This run uses the ASAP7 PDK with modified .lib files. The gates' delay, capacitance and power values were changed, so the results differ from those of the original ASAP7. The other PDK files (.lef, .gds, wire RC) are unchanged.

--- src/rtl/bat_pkg.sv ---
// Shared widths, register indices and instruction encodings for the BatAmateur
// controller/datapath pair.
package bat_pkg;

  localparam int ADDR_W    = 8;
  localparam int WORD_W    = 16;
  localparam int REG_W     = 8;
  localparam int NREGS     = 8;
  localparam int RAM_DEPTH = 2 ** ADDR_W;

  localparam int REG_IDX_A   = 0;
  localparam int REG_IDX_B   = 1;
  localparam int REG_IDX_OUT = 7;

  // Bus source slots; register i sits at SRC_REG0 + i.
  localparam int SRC_PC   = 0;
  localparam int SRC_RAM  = 1;
  localparam int SRC_IR   = 2;
  localparam int SRC_ALU  = 3;
  localparam int SRC_REG0 = 4;
  localparam int NSRC     = SRC_REG0 + NREGS;

  localparam logic [WORD_W-1:0] IR_RESET = 16'hF000;

  // Opcode lives in IR[15:12]; IR[7:0] is the address/immediate field.
  typedef enum logic [3:0] {
    OP_MOV = 4'h0,
    OP_ADD = 4'h1,
    OP_SUB = 4'h2,
    OP_INC = 4'h3,
    OP_LDA = 4'h4,
    OP_STA = 4'h5,
    OP_JMP = 4'h6,
    OP_JZ  = 4'h7,
    OP_OUT = 4'h8,
    OP_HLT = 4'hE,
    OP_NOP = 4'hF
  } bat_opcode_e;

  function automatic bat_opcode_e ir_opcode(input logic [WORD_W-1:0] ir);
    return bat_opcode_e'(ir[15:12]);
  endfunction

endpackage

--- src/rtl/bat_bus_mux.sv ---
// OR-merging shared bus: combines every enabled source and flags when more
// than one source drives in the same cycle.
module bat_bus_mux #(
  parameter int NSRC = 12,
  parameter int W    = 16
) (
  input  logic [NSRC-1:0]        drv,
  input  logic [NSRC-1:0][W-1:0] src,
  output logic [W-1:0]           bus,
  output logic                   contention
);

  always_comb begin
    bus = '0;
    for (int i = 0; i < NSRC; i++) begin
      if (drv[i]) bus = bus | src[i];
    end
    // Clearing the lowest set bit leaves something only if >1 bit was set.
    contention = |(drv & (drv - {{(NSRC-1){1'b0}}, 1'b1}));
  end

endmodule

--- src/rtl/bat_datapath.sv ---
// BatAmateur datapath: shared bus, PC, MAR, IR, register file and program RAM,
// driven by the controller's per-cycle strobes.
module bat_datapath
  import bat_pkg::*;
(
  input  logic              CLK,
  input  logic              RST,
  input  logic              PC_INC,
  input  logic              PC_RW,
  input  logic              PC_EN,
  input  logic              MAR_LOAD,
  input  logic              MAR_EN,
  input  logic              RAM_RW,
  input  logic              RAM_EN,
  input  logic              IR_LOAD,
  input  logic              IR_EN,
  input  logic [NREGS-1:0]  REGS_INC,
  input  logic [NREGS-1:0]  REGS_RW,
  input  logic [NREGS-1:0]  REGS_EN,
  input  logic              ALU_EN,
  input  logic [REG_W-1:0]  ALU_Y,
  input  logic              PROG_WE,
  input  logic [ADDR_W-1:0] PROG_ADDR,
  input  logic [WORD_W-1:0] PROG_DATA,
  output logic [WORD_W-1:0] INSTR,
  output logic [REG_W-1:0]  REG_A,
  output logic [REG_W-1:0]  REG_B,
  output logic [REG_W-1:0]  OUT_PORT,
  output logic [WORD_W-1:0] BUS,
  output logic              BUS_ERR
);

  logic [ADDR_W-1:0]             pc_q;
  logic [ADDR_W-1:0]             mar_q;
  logic [WORD_W-1:0]             ir_q;
  logic [NREGS-1:0][REG_W-1:0]   regs_q;
  logic                          bus_err_q;
  logic [WORD_W-1:0]             ram [0:RAM_DEPTH-1];

  logic [WORD_W-1:0]             ram_rd;
  logic                          ram_wr;
  logic [NSRC-1:0]               drv;
  logic [NSRC-1:0][WORD_W-1:0]   src;
  logic                          bus_cont;

  // RAM reads the MAR as it stands before this edge's MAR_LOAD.
  assign ram_rd = ram[mar_q];
  assign ram_wr = RAM_EN && !RAM_RW && MAR_EN;

  always_comb begin
    drv = '0;
    src = '0;
    drv[SRC_PC]  = PC_EN && PC_RW;
    src[SRC_PC]  = {{(WORD_W-ADDR_W){1'b0}}, pc_q};
    drv[SRC_RAM] = RAM_EN && RAM_RW && MAR_EN;
    src[SRC_RAM] = ram_rd;
    drv[SRC_IR]  = IR_EN;
    src[SRC_IR]  = {{(WORD_W-8){1'b0}}, ir_q[7:0]};
    drv[SRC_ALU] = ALU_EN;
    src[SRC_ALU] = {{(WORD_W-REG_W){1'b0}}, ALU_Y};
    for (int i = 0; i < NREGS; i++) begin
      drv[SRC_REG0+i] = REGS_EN[i] && REGS_RW[i];
      src[SRC_REG0+i] = {{(WORD_W-REG_W){1'b0}}, regs_q[i]};
    end
  end

  bat_bus_mux #(
    .NSRC (NSRC),
    .W    (WORD_W)
  ) u_bus_mux (
    .drv        (drv),
    .src        (src),
    .bus        (BUS),
    .contention (bus_cont)
  );

  always_ff @(posedge CLK) begin
    if (!RST) begin
      pc_q      <= '0;
      mar_q     <= '0;
      ir_q      <= IR_RESET;
      regs_q    <= '0;
      bus_err_q <= 1'b0;
    end else begin
      if (PC_EN && !PC_RW) pc_q <= BUS[ADDR_W-1:0];
      else if (PC_INC)     pc_q <= pc_q + ADDR_W'(1);

      if (MAR_LOAD) mar_q <= BUS[ADDR_W-1:0];
      if (IR_LOAD)  ir_q  <= BUS;
      if (bus_cont) bus_err_q <= 1'b1;

      for (int i = 0; i < NREGS; i++) begin
        if (REGS_EN[i] && !REGS_RW[i]) regs_q[i] <= BUS[REG_W-1:0];
        else if (REGS_INC[i])          regs_q[i] <= regs_q[i] + REG_W'(1);
      end
    end
  end

  // RAM has no reset; the program loader owns it while RST is low.
  always_ff @(posedge CLK) begin
    if (!RST) begin
      if (PROG_WE) ram[PROG_ADDR] <= PROG_DATA;
    end else if (ram_wr) begin
      ram[mar_q] <= BUS;
    end
  end

  assign INSTR    = ir_q;
  assign REG_A    = regs_q[REG_IDX_A];
  assign REG_B    = regs_q[REG_IDX_B];
  assign OUT_PORT = regs_q[REG_IDX_OUT];
  assign BUS_ERR  = bus_err_q;

endmodule

--- config.mk ---
export PLATFORM = asap7
export DESIGN_NAME = bat_datapath
export DESIGN_NICKNAME = d
export VERILOG_FILES = /design/src/rtl/bat_pkg.sv /design/src/rtl/bat_bus_mux.sv /design/src/rtl/bat_datapath.sv
export SDC_FILE = /design/constraint.sdc
export NUM_CORES = 2
export LEC_CHECK = 0
export ABC_CLOCK_PERIOD_IN_PS = 400
export BUFFER_PORTS_ARGS = -buffer_cell BUFx2_ASAP7_75t_R
export CAP_MARGIN = 20
export CORE_UTILIZATION = 50
export CORNER = TC
export CTS_CLUSTER_DIAMETER = 30
export DETAILED_ROUTE_END_ITERATION = 16
export PLACE_DENSITY_LB_ADDON = 0.3
export SYNTH_ARGS = -nofsm -noshare
export SYNTH_HDL_FRONTEND = slang
export SYNTH_SLANG_ARGS = --single-unit
export TC_NLDM_LIB_FILES = /design/modified/asap7sc7p5t_AO_RVT_TT_nldm_211120.lib /design/modified/asap7sc7p5t_INVBUF_RVT_TT_nldm_220122.lib /design/modified/asap7sc7p5t_OA_RVT_TT_nldm_211120.lib /design/modified/asap7sc7p5t_SIMPLE_RVT_TT_nldm_211120.lib /design/modified/asap7sc7p5t_SEQ_RVT_TT_nldm_220123.lib
--- constraint.sdc ---
# times in ps, capacitances in fF
create_clock -name CLK -period 400 [get_ports CLK]
set_clock_uncertainty 10 [all_clocks]
set_input_delay 80 -clock CLK [delete_from_list [all_inputs] [get_ports CLK]]
set_output_delay 80 -clock CLK [all_outputs]
set_load 2 [all_outputs]
--- asap7_excerpts/config.mk ---
# Excerpt of asap7/config.mk
# A value set with ?= is a default, which the design's own settings replace.
export DONT_USE_CELLS          = *x1p*_ASAP7* *xp*_ASAP7*
export DONT_USE_CELLS          += SDF* ICG*
export MIN_ROUTING_LAYER       ?= M2
export MIN_CLK_ROUTING_LAYER   ?= M4
export MAX_ROUTING_LAYER       ?= M7
--- asap7_excerpts/tech.lef ---
# Excerpt of asap7/lef/asap7_tech_1x_201209.lef
LAYER M1
  TYPE ROUTING ;
  DIRECTION VERTICAL ;
  PITCH 0.036 ;
  WIDTH 0.018 ;
END M1
LAYER M2
  TYPE ROUTING ;
  DIRECTION HORIZONTAL ;
  WIDTH 0.018 ;
  PITCH 0.045 0.036 ;
END M2
LAYER M3
  TYPE ROUTING ;
  DIRECTION VERTICAL ;
  PITCH 0.036 ;
  WIDTH 0.018 ;
END M3
LAYER M4
  TYPE ROUTING ;
  DIRECTION HORIZONTAL ;
  PITCH 0.048 ;
  WIDTH 0.024 ;
END M4
LAYER M5
  TYPE ROUTING ;
  DIRECTION VERTICAL ;
  PITCH 0.048 ;
  WIDTH 0.024 ;
END M5
LAYER M6
  TYPE ROUTING ;
  DIRECTION HORIZONTAL ;
  PITCH 0.064 ;
  WIDTH 0.032 ;
END M6
LAYER M7
  TYPE ROUTING ;
  DIRECTION VERTICAL ;
  PITCH 0.064 ;
  WIDTH 0.032 ;
  TYPE ROUTING ;
  DIRECTION VERTICAL ;
END M7
# Excerpt of asap7/lef/asap7sc7p5t_28_R_1x_220121a.lef
SITE asap7sc7p5t
  CLASS CORE ;
  SIZE 0.054 BY 0.270 ;
END asap7sc7p5t
--- asap7_excerpts/setRC.tcl ---
# Excerpt of asap7/setRC.tcl
# Resistance in kohm and capacitance in fF, per um of wire. Final timing uses extracted values instead.
set_layer_rc -layer M2 -resistance 4.62311E-02 -capacitance 1.84542E-01
set_layer_rc -layer M3 -resistance 3.63251E-02 -capacitance 1.53955E-01
set_layer_rc -layer M4 -resistance 2.03083E-02 -capacitance 1.89434E-01
set_layer_rc -layer M5 -resistance 1.93005E-02 -capacitance 1.71593E-01
set_layer_rc -layer M6 -resistance 1.18619E-02 -capacitance 1.76146E-01
set_layer_rc -layer M7 -resistance 1.25311E-02 -capacitance 1.47030E-01
set_wire_rc -signal -resistance 3.23151E-02 -capacitance 1.73323E-01
set_wire_rc -clock -resistance 5.13971E-02 -capacitance 1.44549E-01
--- asap7_excerpts/modified/cells.lib ---
/* modified .lib: these are not the original PDK's values */
/* Excerpt of the modified library that the flow read. It holds, for a selection of cell families,
   the type with the most total area after synthesis. Some cells of the worst setup path after
   synthesis are included. Delay tables are given for some arcs of that path, cut to the rows and
   columns near its slews and loads. Of an arc's conditions, only those that set its delay on the
   path are kept. Further tables are examples, with their first few index points only. All files
   have the units and conditions of the first. Other cells, attributes and tables are omitted. */
/* /design/modified/asap7sc7p5t_AO_RVT_TT_nldm_211120.lib (modified) */
library (asap7sc7p5t_AO_RVT_TT_nldm_211120) {
  delay_model : table_lookup;
  capacitive_load_unit (1,ff);
  leakage_power_unit : "1pW";
  time_unit : "1ps";
  voltage_unit : "1V";
  nom_voltage : 0.7;
  lu_table_template (delay_template_7x7_x1) {
    variable_1 : input_net_transition;
    variable_2 : total_output_net_capacitance;
  }
  power_lut_template (power_template_7x7_x1) {
    variable_1 : input_transition_time;
    variable_2 : total_output_net_capacitance;
  }
  cell (AO21x1_ASAP7_75t_R) {
    area : 0.08748;
    leakage_power () {
      value : 67.9465;
    }
    pin (Y) {
      direction : output;
      function : "(A1 * A2) + (B)";
      timing () {
        related_pin : "A1";
        timing_sense : positive_unate;
        timing_type : combinational;
        cell_fall (delay_template_7x7_x1) {
          index_1 ("5, 10");
          index_2 ("0.72, 1.44");
          values ( \
            "17.3387, 20.012", \
            "18.6283, 21.305" \
          );
        }
      }
      internal_power () {
        related_pin : "B";
        when : "(!A1 * !A2)";
        rise_power (power_template_7x7_x1) {
          index_1 ("5, 10");
          index_2 ("0.72, 1.44, 2.88");
          values ( \
            "0.106126, 0.110382, 0.113867", \
            "0.101758, 0.105774, 0.109387" \
          );
        }
      }
    }
    pin (A1) {
      direction : input;
      capacitance : 0.567145;
    }
    pin (A2) {
      direction : input;
      capacitance : 0.58142;
    }
    pin (B) {
      direction : input;
      capacitance : 0.582152;
    }
  }
}
/* /design/modified/asap7sc7p5t_INVBUF_RVT_TT_nldm_220122.lib (modified) */
library (asap7sc7p5t_INVBUF_RVT_TT_nldm_211120) {
  lu_table_template (delay_template_7x7_x1) {
    variable_1 : input_net_transition;
    variable_2 : total_output_net_capacitance;
  }
  cell (BUFx12f_ASAP7_75t_R) {
    area : 0.26244;
    pin (Y) {
      direction : output;
      function : "A";
      timing () {
        related_pin : "A";
        timing_sense : positive_unate;
        timing_type : combinational;
        cell_fall (delay_template_7x7_x1) {
          index_1 ("20, 40");
          index_2 ("11.52, 23.04");
          values ( \
            "14.3884, 16.7462", \
            "18.0149, 20.4379" \
          );
        }
      }
    }
    pin (A) {
      direction : input;
      capacitance : 2.95203;
    }
  }
  cell (BUFx2_ASAP7_75t_R) {
    area : 0.0729;
    leakage_power () {
      value : 111.869;
    }
    pin (Y) {
      direction : output;
      function : "A";
    }
    pin (A) {
      direction : input;
      capacitance : 0.673192;
    }
  }
  cell (BUFx4f_ASAP7_75t_R) {
    area : 0.11664;
    pin (Y) {
      direction : output;
      function : "A";
      timing () {
        related_pin : "A";
        timing_sense : positive_unate;
        timing_type : combinational;
        cell_fall (delay_template_7x7_x1) {
          index_1 ("5, 10");
          index_2 ("5.76, 11.52, 23.04");
          values ( \
            "12.3525, 15.4716, 21.2872", \
            "13.3795, 16.5118, 22.3267" \
          );
        }
      }
    }
    pin (A) {
      direction : input;
      capacitance : 1.26528;
    }
  }
  cell (INVx1_ASAP7_75t_R) {
    area : 0.04374;
    leakage_power () {
      value : 37.3459;
    }
    pin (Y) {
      direction : output;
      function : "!A";
      timing () {
        related_pin : "A";
        timing_sense : negative_unate;
        timing_type : combinational;
        cell_rise (delay_template_7x7_x1) {
          index_1 ("5, 10");
          index_2 ("0.72, 1.44, 2.88");
          values ( \
            "3.66079, 5.21586, 8.25502", \
            "4.61066, 6.15643, 9.17584" \
          );
        }
      }
    }
    pin (A) {
      direction : input;
      capacitance : 0.539337;
    }
  }
}
/* /design/modified/asap7sc7p5t_OA_RVT_TT_nldm_211120.lib (modified) */
library (asap7sc7p5t_OA_RVT_TT_nldm_211120) {
  lu_table_template (delay_template_7x7_x1) {
    variable_1 : input_net_transition;
    variable_2 : total_output_net_capacitance;
  }
  cell (OA211x2_ASAP7_75t_R) {
    area : 0.11664;
    leakage_power () {
      value : 79.223;
    }
    pin (Y) {
      direction : output;
      function : "(A1 * B * C) + (A2 * B * C)";
      timing () {
        related_pin : "B";
        timing_sense : positive_unate;
        timing_type : combinational;
        when : "(A1 * A2 * C)";
        cell_fall (delay_template_7x7_x1) {
          index_1 ("5, 10, 20");
          index_2 ("1.44, 2.88");
          values ( \
            "31.9319, 35.5802", \
            "33.5202, 37.1991", \
            "36.5236, 40.1847" \
          );
        }
      }
    }
    pin (A1) {
      direction : input;
      capacitance : 0.414878;
    }
    pin (A2) {
      direction : input;
      capacitance : 0.439372;
    }
    pin (B) {
      direction : input;
      capacitance : 0.33474;
    }
    pin (C) {
      direction : input;
      capacitance : 0.343786;
    }
  }
}
/* /design/modified/asap7sc7p5t_SIMPLE_RVT_TT_nldm_211120.lib (modified) */
library (asap7sc7p5t_SIMPLE_RVT_TT_nldm_211120) {
  lu_table_template (delay_template_7x7_x1) {
    variable_1 : input_net_transition;
    variable_2 : total_output_net_capacitance;
  }
  power_lut_template (power_template_7x7_x1) {
    variable_1 : input_transition_time;
    variable_2 : total_output_net_capacitance;
  }
  cell (AND2x2_ASAP7_75t_R) {
    area : 0.08748;
    leakage_power () {
      value : 91.3695;
    }
    pin (Y) {
      direction : output;
      function : "(A * B)";
    }
    pin (A) {
      direction : input;
      capacitance : 0.531659;
    }
    pin (B) {
      direction : input;
      capacitance : 0.578954;
    }
  }
  cell (AND3x1_ASAP7_75t_R) {
    area : 0.08748;
    pin (Y) {
      direction : output;
      function : "(A * B * C)";
      timing () {
        related_pin : "C";
        timing_sense : positive_unate;
        timing_type : combinational;
        cell_fall (delay_template_7x7_x1) {
          index_1 ("10, 20, 40");
          index_2 ("0.72, 1.44, 2.88");
          values ( \
            "11.0889, 12.8383, 16.0413", \
            "13.3199, 15.0642, 18.2747", \
            "16.8854, 18.7036, 21.9961" \
          );
        }
      }
    }
    pin (A) {
      direction : input;
      capacitance : 0.648731;
    }
    pin (B) {
      direction : input;
      capacitance : 0.608317;
    }
    pin (C) {
      direction : input;
      capacitance : 0.607519;
    }
  }
  cell (MAJx2_ASAP7_75t_R) {
    area : 0.13122;
    leakage_power () {
      value : 165.178;
    }
    pin (Y) {
      direction : output;
      function : "(A * B) + (A * C) + (B * C)";
      timing () {
        related_pin : "A";
        timing_sense : positive_unate;
        timing_type : combinational;
        cell_rise (delay_template_7x7_x1) {
          index_1 ("5, 10, 20");
          index_2 ("1.44, 2.88, 5.76");
          values ( \
            "12.8658, 15.1488, 19.0252", \
            "13.7416, 16.0201, 19.8963", \
            "15.6621, 17.9316, 21.8073" \
          );
        }
      }
    }
    pin (A) {
      direction : input;
      capacitance : 0.519928;
    }
    pin (B) {
      direction : input;
      capacitance : 0.981108;
    }
    pin (C) {
      direction : input;
      capacitance : 0.834339;
    }
  }
  cell (NAND2x1_ASAP7_75t_R) {
    area : 0.08748;
    leakage_power () {
      value : 39.2313;
    }
    pin (Y) {
      direction : output;
      function : "(!A) + (!B)";
      timing () {
        related_pin : "A";
        timing_sense : negative_unate;
        timing_type : combinational;
        cell_rise (delay_template_7x7_x1) {
          index_1 ("5, 10, 20");
          index_2 ("0.72, 1.44, 2.88");
          values ( \
            "5.60363, 7.2043, 10.3263", \
            "6.52995, 8.18316, 11.2947", \
            "8.50538, 10.1274, 13.2776" \
          );
        }
      }
    }
    pin (A) {
      direction : input;
      capacitance : 1.0793;
    }
    pin (B) {
      direction : input;
      capacitance : 1.07946;
    }
  }
  cell (NOR2x1_ASAP7_75t_R) {
    area : 0.08748;
    leakage_power () {
      value : 73.0359;
    }
    pin (Y) {
      direction : output;
      function : "(!A * !B)";
      timing () {
        related_pin : "A";
        timing_sense : negative_unate;
        timing_type : combinational;
        cell_rise (delay_template_7x7_x1) {
          index_1 ("5, 10, 20");
          index_2 ("0.72, 1.44");
          values ( \
            "5.98252, 7.79102", \
            "6.95173, 8.77451", \
            "8.49057, 10.5189" \
          );
        }
      }
      internal_power () {
        related_pin : "B";
        rise_power (power_template_7x7_x1) {
          index_1 ("5, 10, 20");
          index_2 ("0.72, 1.44");
          values ( \
            "0.209835, 0.213947", \
            "0.203182, 0.20951", \
            "0.198614, 0.201986" \
          );
        }
      }
    }
    pin (A) {
      direction : input;
      capacitance : 1.13154;
    }
    pin (B) {
      direction : input;
      capacitance : 1.14941;
    }
  }
  cell (OR2x2_ASAP7_75t_R) {
    area : 0.08748;
    leakage_power () {
      value : 102.126;
    }
    pin (Y) {
      direction : output;
      function : "(A) + (B)";
    }
    pin (A) {
      direction : input;
      capacitance : 0.506717;
    }
    pin (B) {
      direction : input;
      capacitance : 0.520764;
    }
  }
  cell (OR4x1_ASAP7_75t_R) {
    area : 0.10206;
    pin (Y) {
      direction : output;
      function : "(A) + (B) + (C) + (D)";
      timing () {
        related_pin : "D";
        timing_sense : positive_unate;
        timing_type : combinational;
        cell_fall (delay_template_7x7_x1) {
          index_1 ("5, 10, 20");
          index_2 ("1.44, 2.88, 5.76");
          values ( \
            "28.5214, 33.1406, 40.8745", \
            "29.22, 33.8385, 41.5751", \
            "30.5397, 35.1577, 42.8894" \
          );
        }
      }
    }
    pin (A) {
      direction : input;
      capacitance : 0.596175;
    }
    pin (B) {
      direction : input;
      capacitance : 0.551855;
    }
    pin (C) {
      direction : input;
      capacitance : 0.547777;
    }
    pin (D) {
      direction : input;
      capacitance : 0.567232;
    }
  }
  cell (XOR2x2_ASAP7_75t_R) {
    area : 0.16038;
    leakage_power () {
      value : 143.577;
    }
    pin (Y) {
      direction : output;
      function : "(A * !B) + (!A * B)";
      timing () {
        related_pin : "A";
        timing_sense : positive_unate;
        timing_type : combinational;
        when : "!B";
        cell_rise (delay_template_7x7_x1) {
          index_1 ("5, 10, 20");
          index_2 ("1.44, 2.88, 5.76");
          values ( \
            "20.3816, 23.8383, 29.7624", \
            "21.449, 24.9032, 30.8273", \
            "23.428, 26.8662, 32.7696" \
          );
        }
      }
    }
    pin (A) {
      direction : input;
      capacitance : 0.865587;
    }
    pin (B) {
      direction : input;
      capacitance : 0.913709;
    }
  }
}
/* /design/modified/asap7sc7p5t_SEQ_RVT_TT_nldm_220123.lib (modified) */
library (asap7sc7p5t_SEQ_RVT_TT_nldm_220123) {
  lu_table_template (delay_template_7x7) {
    variable_1 : input_net_transition;
    variable_2 : total_output_net_capacitance;
  }
  power_lut_template (passive_power_template_7x1) {
    variable_1 : input_transition_time;
  }
  cell (DFFHQNx1_ASAP7_75t_R) {
    area : 0.2916;
    leakage_power () {
      value : 147.032;
    }
    pin (QN) {
      direction : output;
      function : "IQN";
      timing () {
        related_pin : "CLK";
        timing_sense : non_unate;
        timing_type : rising_edge;
        cell_fall (delay_template_7x7) {
          index_1 ("5, 10");
          index_2 ("2.88, 5.76");
          values ( \
            "32.4197, 39.2542", \
            "33.3757, 40.2104" \
          );
        }
      }
    }
    pin (CLK) {
      direction : input;
      capacitance : 0.460494;
      internal_power () {
        when : "(!D * !QN)";
        fall_power (passive_power_template_7x1) {
          index_1 ("5, 10, 20");
          values ( \
            "0.619744, 0.616037, 0.609666" \
          );
        }
      }
    }
    pin (D) {
      direction : input;
      capacitance : 0.542057;
    }
    ff (IQN,IQNN) {
      clocked_on : "CLK";
      next_state : "!D";
    }
  }
}
# results with the modified .lib
Word-level counts from Yosys, hierarchy flattened --
Memory sizes are Yosys's and may differ from the RTL's. A register that Yosys moved wholly into a read port is not among the register bits. Index checks and enable logic that the tools add are counted.
Cells by class: reductions and logical operators 43, $add $sub $neg 10, multiplexer cells 41, bitwise logic cells 12
Operators with widths (number):
- $mux W16 | 12
- $mux W8 | 22
- $or A16 B8 Y16 | 10
- $add A8 B1 Y8 const B | 9
- $logic_and A1 B1 Y1 | 22
- $reduce_bool A2 Y1 | 9
- $or A16 B16 Y16 | 1
- $reduce_or A16 Y1 | 1
- $and A12 B12 Y12 | 1
- $reduce_or A12 Y1 | 1
- $sub A12 B1 Y12 const B | 1
- $logic_not A1 Y1 | 10
- $mux W1 | 7
Storage, ports and cells: input port bits 69, bits in writable memories 4096, memories kept 1, register bits after elaboration 97, output and inout bits 57
Memory list:
- ram | words 256, width 16, read ports 1, clocked after Yosys merged registers in 1, wr ports 1, RTL line bat_datapath.sv:38 | logic [WORD_W-1:0] ram [0:RAM_DEPTH-1];

Logic depth before layout (Yosys ltp) --
depth after elaboration 26, mapped depth 16, gate-level depth less buffers 9

Modules after synthesis --
Synthesis repeated with hierarchy kept, for this count alone.
Second synthesis, totals: cell total of the unflattened synthesis 23149, area, all modules 2926.775 µm²
Modules (own cells, without submodules):
- bat_datapath | cells each 23006, times used 1, area an instance 2909.220 µm², sequential area each 1225.012 µm²
- bat_bus_mux | cells each 143, times used 1, area an instance 17.554 µm², sequential area each 0.000 µm²

Least setup slack after synthesis --
Ideal clock, no wire load.
path type register -> output, start point register with a tool-made name, end point output BUS[12], arrival time 306.2 ps, cell stages (with the launch flop) 14, slack 3.8 ps, path through DFFHQNx1 > BUFx12f > BUFx4f > BUFx3 > BUFx2 > BUFx2 > BUFx2 > OA211x2 > OR3x1 > AO21x1 > OA211x2 > OA211x2 > OR4x1 > AND3x1
RTL lines:
- end: declaration | RTL line bat_datapath.sv:29 | output logic [WORD_W-1:0] BUS,

The excerpt's cells in the synthesized netlist --
Cells by type:
- DFFHQNx1 | number 4201, area 1225.012 µm²
- AO21x1 | number 5340, area 467.143 µm²
- NOR2x1 | number 4120, area 360.418 µm²
- BUFx2 | number 2120, area 154.548 µm²
- OA211x2 | number 1195, area 139.385 µm²
- NAND2x1 | number 1103, area 96.490 µm²
- AND2x2 | number 1082, area 94.653 µm²
- INVx1 | number 872, area 38.141 µm²
- OR2x2 | number 430, area 37.616 µm²
- AND3x1 | number 247, area 21.608 µm²
- OR4x1 | number 75, area 7.654 µm²
- XOR2x2 | number 23, area 3.689 µm²
- BUFx4f | number 10, area 1.166 µm²
- BUFx12f | number 3, area 0.787 µm²
- MAJx2 | number 2, area 0.262 µm²
- other types (28) | number 1623, area 202.502 µm²
- total | number 22446, area 2851.075 µm²

Worst setup path after synthesis, arc by arc --
Ideal clock, no wire load.
Launch: path type register -> output, launch clock arrival 0.0 ps
Arcs:
- DFFHQNx1 | timing arc CLK to QN, transitions rise to fall, input transition 0.0 ps, load capacitance 3.99 fF, arc delay 34.1 ps
- BUFx12f | timing arc A to Y, transitions fall to fall, input transition 23.1 ps, load capacitance 13.85 fF, arc delay 15.4 ps
- BUFx4f | timing arc A to Y, transitions fall to fall, input transition 8.4 ps, load capacitance 6.75 fF, arc delay 13.6 ps
- BUFx3 | timing arc A to Y, transitions fall to fall, input transition 9.6 ps, load capacitance 6.12 fF, arc delay 14.8 ps
- BUFx2 | timing arc A to Y, transitions fall to fall, input transition 10.9 ps, load capacitance 6.28 fF, arc delay 17.8 ps
- BUFx2 | timing arc A to Y, transitions fall to fall, input transition 15.2 ps, load capacitance 5.79 fF, arc delay 18.2 ps
- BUFx2 | timing arc A to Y, transitions fall to fall, input transition 14.3 ps, load capacitance 6.05 fF, arc delay 18.3 ps
- OA211x2 | timing arc C to Y, transitions fall to fall, input transition 14.8 ps, load capacitance 0.55 fF, arc delay 34.4 ps
- OR3x1 | timing arc C to Y, transitions fall to fall, input transition 11.4 ps, load capacitance 0.56 fF, arc delay 20.0 ps
- AO21x1 | timing arc A1 to Y, transitions fall to fall, input transition 7.6 ps, load capacitance 0.33 fF, arc delay 16.6 ps
- OA211x2 | timing arc B to Y, transitions fall to fall, input transition 6.5 ps, load capacitance 0.44 fF, arc delay 29.9 ps
- OA211x2 | timing arc A2 to Y, transitions fall to fall, input transition 11.1 ps, load capacitance 0.57 fF, arc delay 28.0 ps
- OR4x1 | timing arc D to Y, transitions fall to fall, input transition 11.5 ps, load capacitance 1.64 fF, arc delay 30.1 ps
- AND3x1 | timing arc C to Y, transitions fall to fall, input transition 14.4 ps, load capacitance 2.00 fF, arc delay 15.1 ps
At the end point: arrival time 306.2 ps, required time 310.0 ps, slack 3.8 ps

# results with the modified .lib
==> summary by stage <==
Detailed routing
For this run, design rule violations remaining after detail routing come to 0. The number of DRC markers after the initial detailed-route iteration is 5305. The wire length on M4 is 11800 microns. The ratio of routed vias to standard cells is 8.67.

Summed over all layers, the routed wires come to 78000 microns. The length of routed wiring on M2 is 28200 microns. The total number of vias is 202000. After detailed routing, the average wire length per cell comes to 3.35 microns. Summed over all nets, wire length on M3 after detailed routing comes to 36100 microns.

Once detail routing completed, the nets flagged for antenna violations numbered 0. The total iterations of the first detailed-routing run is 6.

Synthesis
Summing the areas of all compound-gate instances in the mapped netlist gives 26.8% of the synthesized area. The average cell area after synthesis is 0.127 sq um. The largest family of logic cells by synthesized area is compound AO/OA/AOI/OAI gates. The sequential element share of the synthesized area is 43.0%. Summing the areas of all xor and xnor instances in the mapped netlist gives 0.253% of the synthesized area. The synthesized design contains 4201 register bits.

The adder-cell share of the synthesized area is 0.00920%. Counting distinct cell types in the post-synthesis netlist gives 43. The number of standard cells after synthesis is 22400. The synthesized netlist occupies a cell area of 2850 sq um.

When the netlist entered floorplanning its net count stood at 22500. The fraction of the mapped netlist area in simple logic gates is 22.8%. For this run, the number of Yosys warnings is 1.

STA
The final-report hold violation count is 0. After layout, the worst path uses 138% of the clock period. The total of endpoints with negative setup slack in the final report is 96. The slew at the pin closest to its max-slew limit is 257 ps.

Timing would allow up to 1810 MHz. The final-report max-slew violation count came to 0. The time the final worst path needs with I/O delays and setup is 551 ps. The minimum setup slack in the final design is -151 ps. Setup repair after global routing could not meet its margin everywhere. The worst max-slew margin expressed relative to the limit is 19.8%.

Die
The initial utilization of the core area, before any placement, comes to 50.2%. The die height is 77.5 microns. The die covers 6010 sq um. 126 I/O pins were placed. The number of core rows is 279. The placeable core region is 5680 sq um. The die span in x is 77.5 microns.

Global routing
The number of global-route vias before repair is 169000. The remaining global-route overflow is 0. The global-route wire length before repair is 110000 microns. Entering global routing, the biggest net connects 94 pins. The global-route usage over all layers is 14.9%.

Power
The leakage power total is 1980 nW. The total design power is 31.0 mW. The maximum VDD drop is 0.00872 V. The power density normalized to cell area is 10300 nW/um^2.

Cells and area
0 antenna diodes ended up in the layout. In the layout the commonest cells are AO21x1_ASAP7_75t_R, DFFHQNx1_ASAP7_75t_R, NOR2x1_ASAP7_75t_R. Across the whole layout, storage elements account for 1230 sq um. After the last flow step, the layout net total stands at 22300. Counting the fill cells in the layout gives 28300. The footprint of the multi-input gates is 1420 sq um.

Once layout is done, the placed cells without fillers occupy 3020 sq um. The commonest non-fill, non-tap cell in the layout is AO21x1_ASAP7_75t_R. The fraction of final layout cells sized beyond drive strength 1 is 23.6%. The final cell count without fillers is 23300. The post-synthesis to final-layout area growth is 5.99%.

Clocking
The cell sitting at the root of the clock tree is a BUFx16f_ASAP7_75t_R. The TritonCTS buffer count is 188. The clock passes through at most 4 buffers. TritonCTS built the clock tree. The CTS clock-pin slew for the worst setup and hold paths is 19 ps. The clock tree synthesis step divided the H-tree into 4 levels. CTS saw 4201 sinks. The clock reaches the later pin of the worst-skew pair after 96 ps.

Critical path
For the worst setup path, the data required time is 310 ps. By startpoint and endpoint, the worst setup path is classified as reg -> out. Along the worst path, the maximum fanout reaches 6. The arrival time of the worst setup path is 461 ps. STA classifies the critical path endpoint as an output pin. The sort of element at the start of the critical path is a flop.

Hold path
The worst hold path begins at PROG_DATA[9]. The worst hold path belongs to the class in -> reg.

Outcome
The checks that failed: setup timing. The run finished, with violations left.

Place
The count of input and output buffers is 125. The placed wire-length estimate is 53400 microns. In this run, placement finished with an instance count of 22800. The routability congestion estimate is 0.625.

The instance area at placement is 2890 sq um. The setup slack after placement is -55.6 ps.

Run
The number of violations of the max-capacitance limit is 0.
## where the power goes
part           internal (mW)  switching (mW)  leakage, nW
Sequential              15.1           0.709          579
Clock                   4.56            4.52          127
Combinational           3.17            2.91         1270
Total                   22.8            8.14         1980
## registers in the layout, summed over array words and instances (netlist names), named ones only
register and cells:
OUT_PORT 8, pc_q 8, BUS_ERR 1, ram 4096
REG_B 8, regs_q 40, REG_A 8, mar_q 8
INSTR 16
## Yosys cell counts
library cell / count / area, sq um
XNOR2x2_ASAP7_75t_R: 22 / 3.53
AO33x2_ASAP7_75t_R: 45 / 6.56
DFFHQNx1_ASAP7_75t_R: 4201 / 1230
INVx1_ASAP7_75t_R: 872 / 38.1
OR2x2_ASAP7_75t_R: 430 / 37.6
AND3x1_ASAP7_75t_R: 247 / 21.6
OAI21x1_ASAP7_75t_R: 229 / 26.7
AO222x2_ASAP7_75t_R: 2 / 0.350
OA22x2_ASAP7_75t_R: 26 / 3.79
OA211x2_ASAP7_75t_R: 1195 / 139
MAJx2_ASAP7_75t_R: 2 / 0.262
BUFx6f_ASAP7_75t_R: 9 / 1.31
BUFx3_ASAP7_75t_R: 108 / 9.45
NAND3x1_ASAP7_75t_R: 1 / 0.160
AO211x2_ASAP7_75t_R: 8 / 1.87
AOI21x1_ASAP7_75t_R: 129 / 15.0
OAI22x1_ASAP7_75t_R: 83 / 12.1
NOR2x1_ASAP7_75t_R: 4120 / 360
AO32x1_ASAP7_75t_R: 21 / 2.45
BUFx12f_ASAP7_75t_R: 3 / 0.787
OR4x1_ASAP7_75t_R: 75 / 7.65
BUFx4f_ASAP7_75t_R: 10 / 1.17
AOI22x1_ASAP7_75t_R: 5 / 0.729
OR5x1_ASAP7_75t_R: 6 / 0.700
OA33x2_ASAP7_75t_R: 48 / 7.00
INVx2_ASAP7_75t_R: 1 / 0.0583
AND2x2_ASAP7_75t_R: 1082 / 94.7
AO22x1_ASAP7_75t_R: 8 / 1.05
AO221x1_ASAP7_75t_R: 125 / 18.2
AO31x2_ASAP7_75t_R: 6 / 1.40
OA21x2_ASAP7_75t_R: 154 / 15.7
AND4x1_ASAP7_75t_R: 19 / 1.94
XOR2x2_ASAP7_75t_R: 23 / 3.69
AOI211x1_ASAP7_75t_R: 196 / 34.3
OA221x2_ASAP7_75t_R: 29 / 6.77
AND5x1_ASAP7_75t_R: 3 / 0.350
OA31x2_ASAP7_75t_R: 9 / 1.97
AO21x1_ASAP7_75t_R: 5340 / 467
AO21x2_ASAP7_75t_R: 3 / 0.306
INVx3_ASAP7_75t_R: 1 / 0.0729
BUFx2_ASAP7_75t_R: 2120 / 155
OR3x1_ASAP7_75t_R: 327 / 28.6
NAND2x1_ASAP7_75t_R: 1103 / 96.5
## layer usage
| metal | part of all wire [%] | track usage [%] |
|---|---|---|
| M7 | 0.017 | 0.0155 |
| M6 | 0.085 | 0.0666 |
| M5 | 2.3 | 2.18 |
| M4 | 15 | 4.95 |
| M3 | 46 | 29.3 |
| M2 | 36 | 36.4 |
## metrics by stage
stage / setup TNS (ps) / utilization [%] / hold slack [ps]
after floorplan: 0 / - / 30.7
after global placement: -959 / 50.9 / 31.6
after detailed placement: -943 / 50.9 / 32.6
after CTS: -2691 / 53.0 / 0.417
after global routing: -3759 / 53.2 / 20.8
final: -3279 / 53.2 / 30.6
## area by class of cell
class	count	area share, %
Clock inverter	115	0.446
Multi-Input combinational cell	15100	47.1
Timing Repair inverter	1	0.00386
Sequential cell	4201	40.5
Timing Repair Buffer	1798	6.76
Clock buffer	233	2.94
Inverter	874	1.28
Tap cell	979	0.945
## critical path: stages, from the launching register on
cell,delay (ps)
DFFHQNx3_ASAP7_75t_R,43
BUFx12f_ASAP7_75t_R,13
BUFx12f_ASAP7_75t_R,15
BUFx12f_ASAP7_75t_R,14
BUFx12f_ASAP7_75t_R,11
BUFx12f_ASAP7_75t_R,11
BUFx12f_ASAP7_75t_R,9
OR2x2_ASAP7_75t_R,15
OA211x2_ASAP7_75t_R,33
AOI211x1_ASAP7_75t_R,13
OA33x2_ASAP7_75t_R,28
AOI211x1_ASAP7_75t_R,31
OAI21x1_ASAP7_75t_R,25
BUFx3_ASAP7_75t_R,15
AND5x2_ASAP7_75t_R,32
OR2x2_ASAP7_75t_R,20
BUFx3_ASAP7_75t_R,12
## kinds of logic after synthesis
kind of cell,Yosys count
buffers and inverters,3124
AOI/OAI and AO/OA,7661
DFF,4201
xor gates and xnor gates,45
and+or+nand+nor,7413
adders and majority gates,2
## repair_timing
item / in CTS / in global routing
setup endpoints to repair: 61 / 111
setup buffers: 35 / 57
endpoints found under the hold margin: 39 / 0
gates resized for setup: 181 / 100
pin swaps: 96 / 99
hold buffers: 32 / 0
gates cloned: 10 / 9
## final timing paths
path                                            endpoint  slack (ps)  cells past startpoint
worst min-delay path               ram[187][9]$_DFFE_PP_          31                      4
worst min register to register    ram[172][11]$_DFFE_PP_          33                      2
worst max register to register  OUT_PORT[4]$_SDFFE_PN0P_         -28                     16
worst max-delay path                              BUS[5]        -151                     16
Power figures use the tool's default switching activity.
